## src/rtl/turbo_st2bus_pkg.sv

```systemverilog
// Shared widths and the packed bus-word record for the decoder-stream to bus-word packer.
package turbo_st2bus_pkg;
    localparam int ST_W           = 8;
    localparam int BUS_W          = 512;
    localparam int NUM_ST_PER_BUS = BUS_W / ST_W;
    localparam int PKT_ID_W       = 16;
    localparam int FIFO_DEPTH     = 2;
    localparam int LANE_W         = $clog2(NUM_ST_PER_BUS);
    localparam int NBEATS_W       = LANE_W + 1;

    typedef enum logic {
        S_IDLE    = 1'b0,
        S_COLLECT = 1'b1
    } state_t;

    typedef struct packed {
        logic [BUS_W-1:0]    data;
        logic [NBEATS_W-1:0] nbeats;
        logic                last;
        logic                abort;
        logic [PKT_ID_W-1:0] pkt_id;
    } word_t;

    function automatic word_t mk_word(input logic [BUS_W-1:0]    data,
                                      input logic [NBEATS_W-1:0] nbeats,
                                      input logic                last,
                                      input logic                abort,
                                      input logic [PKT_ID_W-1:0] pkt_id);
        word_t w;
        w.data   = data;
        w.nbeats = nbeats;
        w.last   = last;
        w.abort  = abort;
        w.pkt_id = pkt_id;
        return w;
    endfunction
endpackage

```

## src/rtl/turbo_st2bus_fifo.sv

```systemverilog
// Two-entry synchronous FIFO of packed bus words; push is ignored when full, pop when empty.
module turbo_st2bus_fifo
    import turbo_st2bus_pkg::*;
(
    input  logic       clk,
    input  logic       rst,
    input  logic       i_push,
    input  word_t      i_word,
    input  logic       i_pop,
    output word_t      o_word,
    output logic       o_full,
    output logic       o_empty,
    output logic [1:0] o_count
);
    word_t      r_mem [FIFO_DEPTH];
    logic       r_wr_ptr;
    logic       r_rd_ptr;
    logic [1:0] r_count;
    logic       w_do_push;
    logic       w_do_pop;

    assign o_full    = (r_count == 2'(FIFO_DEPTH));
    assign o_empty   = (r_count == 2'd0);
    assign o_count   = r_count;
    assign o_word    = r_mem[r_rd_ptr];
    assign w_do_push = i_push & ~o_full;
    assign w_do_pop  = i_pop & ~o_empty;

    always_ff @(posedge clk) begin
        if (rst) begin
            for (int i = 0; i < FIFO_DEPTH; i++) r_mem[i] <= '0;
            r_wr_ptr <= 1'b0;
            r_rd_ptr <= 1'b0;
            r_count  <= 2'd0;
        end else begin
            if (w_do_push) begin
                r_mem[r_wr_ptr] <= i_word;
                r_wr_ptr        <= ~r_wr_ptr;
            end
            if (w_do_pop) r_rd_ptr <= ~r_rd_ptr;
            case ({w_do_push, w_do_pop})
                2'b10:   r_count <= r_count + 2'd1;
                2'b01:   r_count <= r_count - 2'd1;
                default: r_count <= r_count;
            endcase
        end
    end
endmodule

```

## src/rtl/turbo_st2bus.sv

```systemverilog
// Packs 8-bit decoder beats into 512-bit tagged bus words.
// state   | meaning: S_IDLE | no packet open, waiting for sop;  S_COLLECT | filling lanes of an open packet
module turbo_st2bus
    import turbo_st2bus_pkg::*;
(
    input  logic                clk_st,
    input  logic                rst,
    input  logic                st_valid,
    output logic                st_ready,
    input  logic                st_sop,
    input  logic                st_eop,
    input  logic [ST_W-1:0]     st_data,
    output logic                bus_valid,
    input  logic                bus_ready,
    output logic [BUS_W-1:0]    bus_data,
    output logic [6:0]          bus_nbeats,
    output logic                bus_last,
    output logic                bus_abort,
    output logic [PKT_ID_W-1:0] bus_pkt_id,
    output logic                err_sop,
    output logic                err_nosop
);
    state_t              r_state, w_state_nxt;
    logic [LANE_W-1:0]   r_lane, w_lane_nxt;
    logic [BUS_W-1:0]    r_asm, w_asm_nxt;
    logic [PKT_ID_W-1:0] r_pkt_id, w_pkt_id_nxt;
    logic                r_pend, w_pend_nxt;
    word_t               r_pend_word, w_pend_word_nxt;
    logic                r_err_sop, w_err_sop;
    logic                r_err_nosop, w_err_nosop;
    logic                w_push;
    word_t               w_push_word;
    word_t               w_head;
    logic                w_fifo_full, w_fifo_empty;
    logic [1:0]          w_fifo_count;
    logic                w_accept;
    logic [BUS_W-1:0]    w_beat_lane0;
    logic [BUS_W-1:0]    w_asm_beat;

    // A sop+eop beat arriving mid-packet yields two words; the second waits in r_pend.
    assign st_ready     = ~rst & ~w_fifo_full & ~r_pend;
    assign w_accept     = st_valid & st_ready;
    assign w_beat_lane0 = BUS_W'(st_data);
    assign w_asm_beat   = r_asm | (w_beat_lane0 << (r_lane * ST_W));

    always_comb begin
        w_state_nxt     = r_state;
        w_lane_nxt      = r_lane;
        w_asm_nxt       = r_asm;
        w_pkt_id_nxt    = r_pkt_id;
        w_pend_nxt      = r_pend;
        w_pend_word_nxt = r_pend_word;
        w_push          = 1'b0;
        w_push_word     = '0;
        w_err_sop       = 1'b0;
        w_err_nosop     = 1'b0;
        if (r_pend) begin
            w_push      = 1'b1;
            w_push_word = r_pend_word;
            if (w_fifo_count != 2'(FIFO_DEPTH)) w_pend_nxt = 1'b0;
        end else if (w_accept) begin
            case (r_state)
                S_IDLE: begin
                    if (!st_sop) begin
                        w_err_nosop = 1'b1;
                    end else if (st_eop) begin
                        w_push       = 1'b1;
                        w_push_word  = mk_word(w_beat_lane0, NBEATS_W'(1), 1'b1, 1'b0, r_pkt_id);
                        w_pkt_id_nxt = r_pkt_id + PKT_ID_W'(1);
                    end else begin
                        w_asm_nxt   = w_beat_lane0;
                        w_lane_nxt  = LANE_W'(1);
                        w_state_nxt = S_COLLECT;
                    end
                end
                S_COLLECT: begin
                    if (st_sop) begin
                        w_push      = 1'b1;
                        w_push_word = mk_word(r_asm, {1'b0, r_lane}, 1'b1, 1'b1, r_pkt_id);
                        w_err_sop   = 1'b1;
                        if (st_eop) begin
                            w_pend_nxt      = 1'b1;
                            w_pend_word_nxt = mk_word(w_beat_lane0, NBEATS_W'(1), 1'b1, 1'b0,
                                                      r_pkt_id + PKT_ID_W'(1));
                            w_pkt_id_nxt    = r_pkt_id + PKT_ID_W'(2);
                            w_asm_nxt       = '0;
                            w_lane_nxt      = '0;
                            w_state_nxt     = S_IDLE;
                        end else begin
                            w_pkt_id_nxt = r_pkt_id + PKT_ID_W'(1);
                            w_asm_nxt    = w_beat_lane0;
                            w_lane_nxt   = LANE_W'(1);
                        end
                    end else if (r_lane == LANE_W'(NUM_ST_PER_BUS - 1) || st_eop) begin
                        w_push      = 1'b1;
                        w_push_word = mk_word(w_asm_beat, {1'b0, r_lane} + NBEATS_W'(1),
                                              st_eop, 1'b0, r_pkt_id);
                        w_asm_nxt   = '0;
                        w_lane_nxt  = '0;
                        if (st_eop) begin
                            w_pkt_id_nxt = r_pkt_id + PKT_ID_W'(1);
                            w_state_nxt  = S_IDLE;
                        end
                    end else begin
                        w_asm_nxt  = w_asm_beat;
                        w_lane_nxt = r_lane + LANE_W'(1);
                    end
                end
                default: w_state_nxt = S_IDLE;
            endcase
        end
    end

    always_ff @(posedge clk_st) begin
        if (rst) begin
            r_state     <= S_IDLE;
            r_lane      <= '0;
            r_asm       <= '0;
            r_pkt_id    <= '0;
            r_pend      <= 1'b0;
            r_pend_word <= '0;
            r_err_sop   <= 1'b0;
            r_err_nosop <= 1'b0;
        end else begin
            r_state     <= w_state_nxt;
            r_lane      <= w_lane_nxt;
            r_asm       <= w_asm_nxt;
            r_pkt_id    <= w_pkt_id_nxt;
            r_pend      <= w_pend_nxt;
            r_pend_word <= w_pend_word_nxt;
            r_err_sop   <= w_err_sop;
            r_err_nosop <= w_err_nosop;
        end
    end

    turbo_st2bus_fifo u_fifo (
        .clk     (clk_st),
        .rst     (rst),
        .i_push  (w_push),
        .i_word  (w_push_word),
        .i_pop   (bus_ready),
        .o_word  (w_head),
        .o_full  (w_fifo_full),
        .o_empty (w_fifo_empty),
        .o_count (w_fifo_count)
    );

    assign bus_valid  = ~w_fifo_empty;
    assign bus_data   = w_head.data;
    assign bus_nbeats = w_head.nbeats;
    assign bus_last   = w_head.last;
    assign bus_abort  = w_head.abort;
    assign bus_pkt_id = w_head.pkt_id;
    assign err_sop    = r_err_sop;
    assign err_nosop  = r_err_nosop;
endmodule
```

## config.mk

```make
export PLATFORM = ihp-sg13g2
export DESIGN_NAME = turbo_st2bus
export DESIGN_NICKNAME = d
export VERILOG_FILES = /design/src/rtl/turbo_st2bus_pkg.sv /design/src/rtl/turbo_st2bus_fifo.sv /design/src/rtl/turbo_st2bus.sv
export SDC_FILE = /design/constraint.sdc
export NUM_CORES = 2
export LEC_CHECK = 0
export ABC_AREA = 1
export BUFFER_PORTS_ARGS = -buffer_cell sg13g2_buf_2
export CELL_PAD_IN_SITES_DETAIL_PLACEMENT = 1
export CELL_PAD_IN_SITES_GLOBAL_PLACEMENT = 1
export CORE_ASPECT_RATIO = 1.5
export CORE_UTILIZATION = 45
export DETAILED_ROUTE_END_ITERATION = 16
export GPL_ROUTABILITY_DRIVEN = 1
export HOLD_SLACK_MARGIN = 0.06
export PLACE_DENSITY_LB_ADDON = 0.1
export SETUP_SLACK_MARGIN = 0.2
export SYNTH_ARGS = -nofsm -noshare
export SYNTH_HDL_FRONTEND = slang
export SYNTH_HIERARCHICAL = 1
export SYNTH_SLANG_ARGS = --single-unit
```

## constraint.sdc

```tcl
create_clock -name clk_st -period 2.63 [get_ports clk_st]
set_input_delay 0.263 -clock clk_st [delete_from_list [all_inputs] [get_ports clk_st]]
set_output_delay 0.263 -clock clk_st [all_outputs]
set_load 0.1 [all_outputs]
```

[After elaboration in Yosys (flattened, before gate mapping)]
Memories as Yosys holds them, arrays and structs flattened. A register that Yosys moved wholly into a read port is not among the register bits.
Index checks and enable logic that the tools add are counted.
W data, S select, Z words.
Storage, ports and cells
  register bits: 567
  memory bits (writable): 1074
  bits of input ports: 14
  output and inout bits: 541
  logic and storage cells: 107
  memories: 1
Cells by class
  add/subtract/negate cells: 6
  equality and inequality tests: 8
  shift-type cells: 1
  mux-type cells: 54
  bitwise gates (word level): 14
  reduce and logical (&&, ||, !) cells: 10
Memory list
  u_fifo.r_mem: depth 2, width 537, read ports 1, clocked after memory_dff 1, wr ports 2, RTL line turbo_st2bus_fifo.sv:15  | word_t r_mem [FIFO_DEPTH];
Operators with widths (count)
  $mux W537: 5
  $mux W512: 4
  $pmux W537 S2: 1
  $pmux W512 S2: 1
  $reduce_or A537 Y1: 1
  $or A512 B512 Y512: 1
  $shl A8 B9 Y512: 1
  $mux W16: 5
  $mux W33: 2
  $pmux W16 S2: 1
  $mux W1: 26
  $mux W6: 4
  $add A16 B1 Y16 const B: 1
  $add A16 B2 Y16 const B: 1
  $pmux W6 S2: 1
  $mux W8: 1
  $not A1 Y1: 8
  $reduce_and A4 Y1: 2
  $reduce_or A4 Y1: 2
  $add A6 B1 Y7 const B: 1
  $add A6 B1 Y6 const B: 1
  $eq A6 B6 Y1 const B: 1
  $ne A2 B2 Y1 const B: 3
  $and A1 B1 Y1: 5
  other kinds (12): 14

[Longest topological paths before layout]
  depth in word-level cells: 13
  mapped depth: 23

[By module]
Netlist, hierarchy kept.
Modules (own cells, without submodules)
  turbo_st2bus_fifo: times used 1, cells each 5317, area each 96656.7 µm², sequential area each 52858.9 µm²
  turbo_st2bus: times used 1, cells each 5498, area each 72392.7 µm², sequential area each 27580.7 µm²

[Worst setup path after synthesis]
Ideal clock, no wire load.
  path type: reg-to-reg
  start point: register u_fifo.r_count[0] (netlist: u_fifo/o_count[0])
  end point: memory u_fifo/r_mem[0][145] in the netlist's numbering
  data arrival time: 2242 ps
  data required time: 2512 ps
  slack: 269 ps
  stages on the path, launching flop included: 24
  buffers on the path: 9
  cell sequence: dfrbpq_1 buf_8 inv_4 nand2_1 inv_1 nor3_2 nand2_1 buf_4 a21oi_1 nand2_1 buf_2 buf_4 nand2_1 inv_1 a21oi_2 nand2_2 buf_4 nor2_2 buf_8 buf_16 buf_16 buf_16 nand2_2 nand2_1
RTL lines
  start: declaration: RTL line turbo_st2bus_fifo.sv:18  | logic [1:0] r_count;
  start signal: assignment: RTL line turbo_st2bus_fifo.sv:42  | 2'b10: r_count <= r_count + 2'd1;
  start signal: assignment: RTL line turbo_st2bus_fifo.sv:43  | 2'b01: r_count <= r_count - 2'd1;
  start signal: assignment: RTL line turbo_st2bus_fifo.sv:44  | default: r_count <= r_count;
  end: declaration: RTL line turbo_st2bus_fifo.sv:15

==> run metrics <==
status complete, no violations; DRT iter0 DRCs between 7000 and 8000; final instance area approximately 0.2 mm2; hold path cells 3; max-fanout violation count 0; post-synthesis sequential area ratio ~48%; top cell type's share of synthesized area a little under half; H-tree lvl count 5; Setup Crit Path Kind register to register; reg2reg end u_fifo/r_mem[0][133]$_SDFFCE_PN0P_; Tcrit/Tclk final a little over nine tenths; DR pass1 iterations 7; DP Wirelength about 440 mm; Reg2Reg Setup Slack around 0.094 ns; drc violations 0; via count between 80000 and 90000; RR Startpoint r_lane[2]$_SDFFE_PP0P_; clk buf depth 4; drt via density 6.251; Total Wirelength roughly 530 mm; Hold Path Origin st_data[2]; CTS buffer count ~250; Final Hold Vio Count 0; via count of the first global-routing pass 85620; Worst Tran Pin Value approximately 0.58 ns; Rel. slew slack between 70% and 80%; critical path data arrival time roughly 2.8 ns; # rows between 150 and 200; Fmax achieved 394.3 MHz; WHS a little over 0.2 ns; post-route ant nets 0; Metal4 wire len around 42 mm; Synth Register Bits 1642; worst-case hold path end point r_pend_word[27]$_SDFFE_PP0P_; crit-path max FO 8; CTS tree built; RSZ-0062 raised after global routing yes; Metal2 WL 294.9 mm; r2r worst-path depth 11; Syn Area/Cell approximately 16 um2; Syn Inst Count around 11000; Final Slew Violations 0; pin count of the biggest net entering global routing 9; Yosys top cell by area dfrbpq_1; initial antenna violation count 13; Pleak 10600 nW; Max VDD drop roughly 0.022 V; first-pass GRT wire length about 740 mm; total gr overflow 0; Final min period about 2.5 ns; tapcells inserted 0; pwr/cell area 300.6 mW/mm2; Metal3 WL 187.6 mm; die area 0.4207 mm2; FILL cells roughly 26000; area delta synth->final 18.60%; crit start category register; final RePlAce weighted congestion 0.5507; required time worst endpoint ~3 ns; crit end category register; number of distinct library cells after synthesis 33; Tightest Hold Check Type primary input to register; NumNets Final ~14000; core area 0.3743 mm2; Die H about 790 um; die width between 500 and 600 um; # IOs roughly 560; DP Area 0.1873 mm2; PortBufs ~550; Clock Root Buffer buf_16; Tot GR Track Use 15.50%; Clk pin slew, worst setup/hold paths approximately 0.030 ns; routed len/inst about 38 um; prevailing post-synth register cell dfrbpq_1; share of layout cells above drive strength 1 between 10 and 15%; synth top area cells dfrbpq_1 48%, nand2_1 11%, o21ai_1 8.5%; Synth Cell Area approximately 0.17 mm2; total of max-cap violations 0; Clock Latency Late Sink 0.43 ns; Clock Skew around 0.012 ns; initial core utilization between 40% and 50%; YS warnings 4; setup violators final 0; clk sinks between 1500 and 2000
==> logic make-up after synthesis <==
family	after synthesis	synth area share, %
buffers and inverters	1574	10.81
DFF	1642	47.58
and+or+nand+nor	4874	24.00
AOI/OAI and AO/OA	2166	11.66
other	2	0.008586
xor gates and xnor gates	20	0.1717
muxes	537	5.764
==> area by class of cell <==
cell class | instances | area, um2 | share of cell area [%]
antenna | 1 | 5.443 | 0.002715
clock buffer | 266 | 12070 | 6.018
inverter | 580 | 3239 | 1.615
multi-input combinational | 7597 | 70960 | 35.39
sequential | 1642 | 80440 | 40.12
tie | 1642 | 11920 | 5.944
timing repair buffer | 2256 | 21860 | 10.90
==> through the flow <==
stage	utilization [%]	setup slack (ns)	instances	power, W	TNS (ns)
finish	53.56	0.09385	13980	0.06027	0
global route	53.56	-0.03985	13980	0.06144	-0.06625
CTS	53.30	0.1022	13960	0.06011	0
floorplan	-	0.2695	12460	0.03678	0
detailed placement	50.03	-0.05182	13690	0.03758	-0.3287
global placement	50.02	0.01603	13690	0.03748	0
==> cell usage after synthesis (all sizes together), types with 9 or more instances <==
library cell,n
xnor2,20
mux2,537
nor4,88
nand3,1146
nor3,23
inv,580
a21o,9
nand2,2979
nand2b,13
o21ai,1580
nor2,602
buf,994
nand4,9
dfrbpq,1642
a21oi,573
==> worst max-delay path by stage <==
stage                     cells after the start                           start  slack (ns)                                 end
final                                        11          r_lane[2]$_SDFFE_PP0P_        0.09  u_fifo/r_mem[0][133]$_SDFFCE_PN0P_
after global routing                         11          r_lane[2]$_SDFFE_PP0P_       -0.04   u_fifo/r_mem[0][97]$_SDFFCE_PN0P_
after CTS                                    12          r_lane[2]$_SDFFE_PP0P_        0.10  u_fifo/r_mem[1][388]$_SDFFCE_PN0P_
after detailed placement                     16          r_lane[0]$_SDFFE_PP0P_       -0.05   u_fifo/r_mem[1][37]$_SDFFCE_PN0P_
after global placement                       16          r_lane[0]$_SDFFE_PP0P_        0.02   u_fifo/r_mem[1][37]$_SDFFCE_PN0P_
after floorplan                              23  u_fifo/o_count[0]$_SDFFE_PP0P_        0.27  u_fifo/r_mem[0][145]$_SDFFCE_PN0P_
==> cell usage in the layout, fill, tap and decap left out, types with 537 or more instances in the layout <==
cell / n
mux2_1: 537
o21ai_1: 1580
buf_1: 1337
buf_2: 725
dfrbpq_1: 1640
inv_1: 565
nand3_1: 1146
a21oi_1: 571
nand2_1: 2513
tiehi: 1642
==> critical path, cell delays in order, from the launching register on <==
cell and delay, ns:
dfrbpq_1 0.26, inv_4 0.07, buf_1 0.20, buf_1 0.19, buf_1 0.21, nor4_1 0.43
nand2_2 0.29, o21ai_1 0.21, o21ai_1 0.16, nor2_1 0.24, nand2_1 0.10, nand2_1 0.05
==> repair_timing <==
item | in CTS | in global routing
gates resized for setup | 24 | 121
pin swaps | 2 | 19
endpoints found under the hold margin | 6 | 0
hold buffers | 4 | 0
setup buffers | 3 | 19
endpoints found under the setup margin | 477 | 659
==> flip-flops by register name (all words and copies together), names as in the netlist, named ones only <==
name and flops:
err_nosop 1, err_sop 1, r_asm 512, r_lane 6, r_pend 1, r_pend_word 25
r_pkt_id 16, r_state 1, u_fifo/o_count 2, u_fifo/r_mem 1074, u_fifo/r_rd_ptr 1, u_fifo/r_wr_ptr 1
==> report_power, final <==
part	switching [W]	internal (W)
Combinational	0.00209	0.000789
Clock	0.00811	0.0147
Sequential	0.000214	0.0344
==> layer usage <==
metal	vias up	GRT usage (%)	share of wire [%]
Metal1	41720	-	-
Metal2	42240	42.77	56
Metal3	3411	19.49	36
Metal4	51	2.039	8.1
Metal5	-	0.02405	0.12
Power figures use the tool's default switching activity.
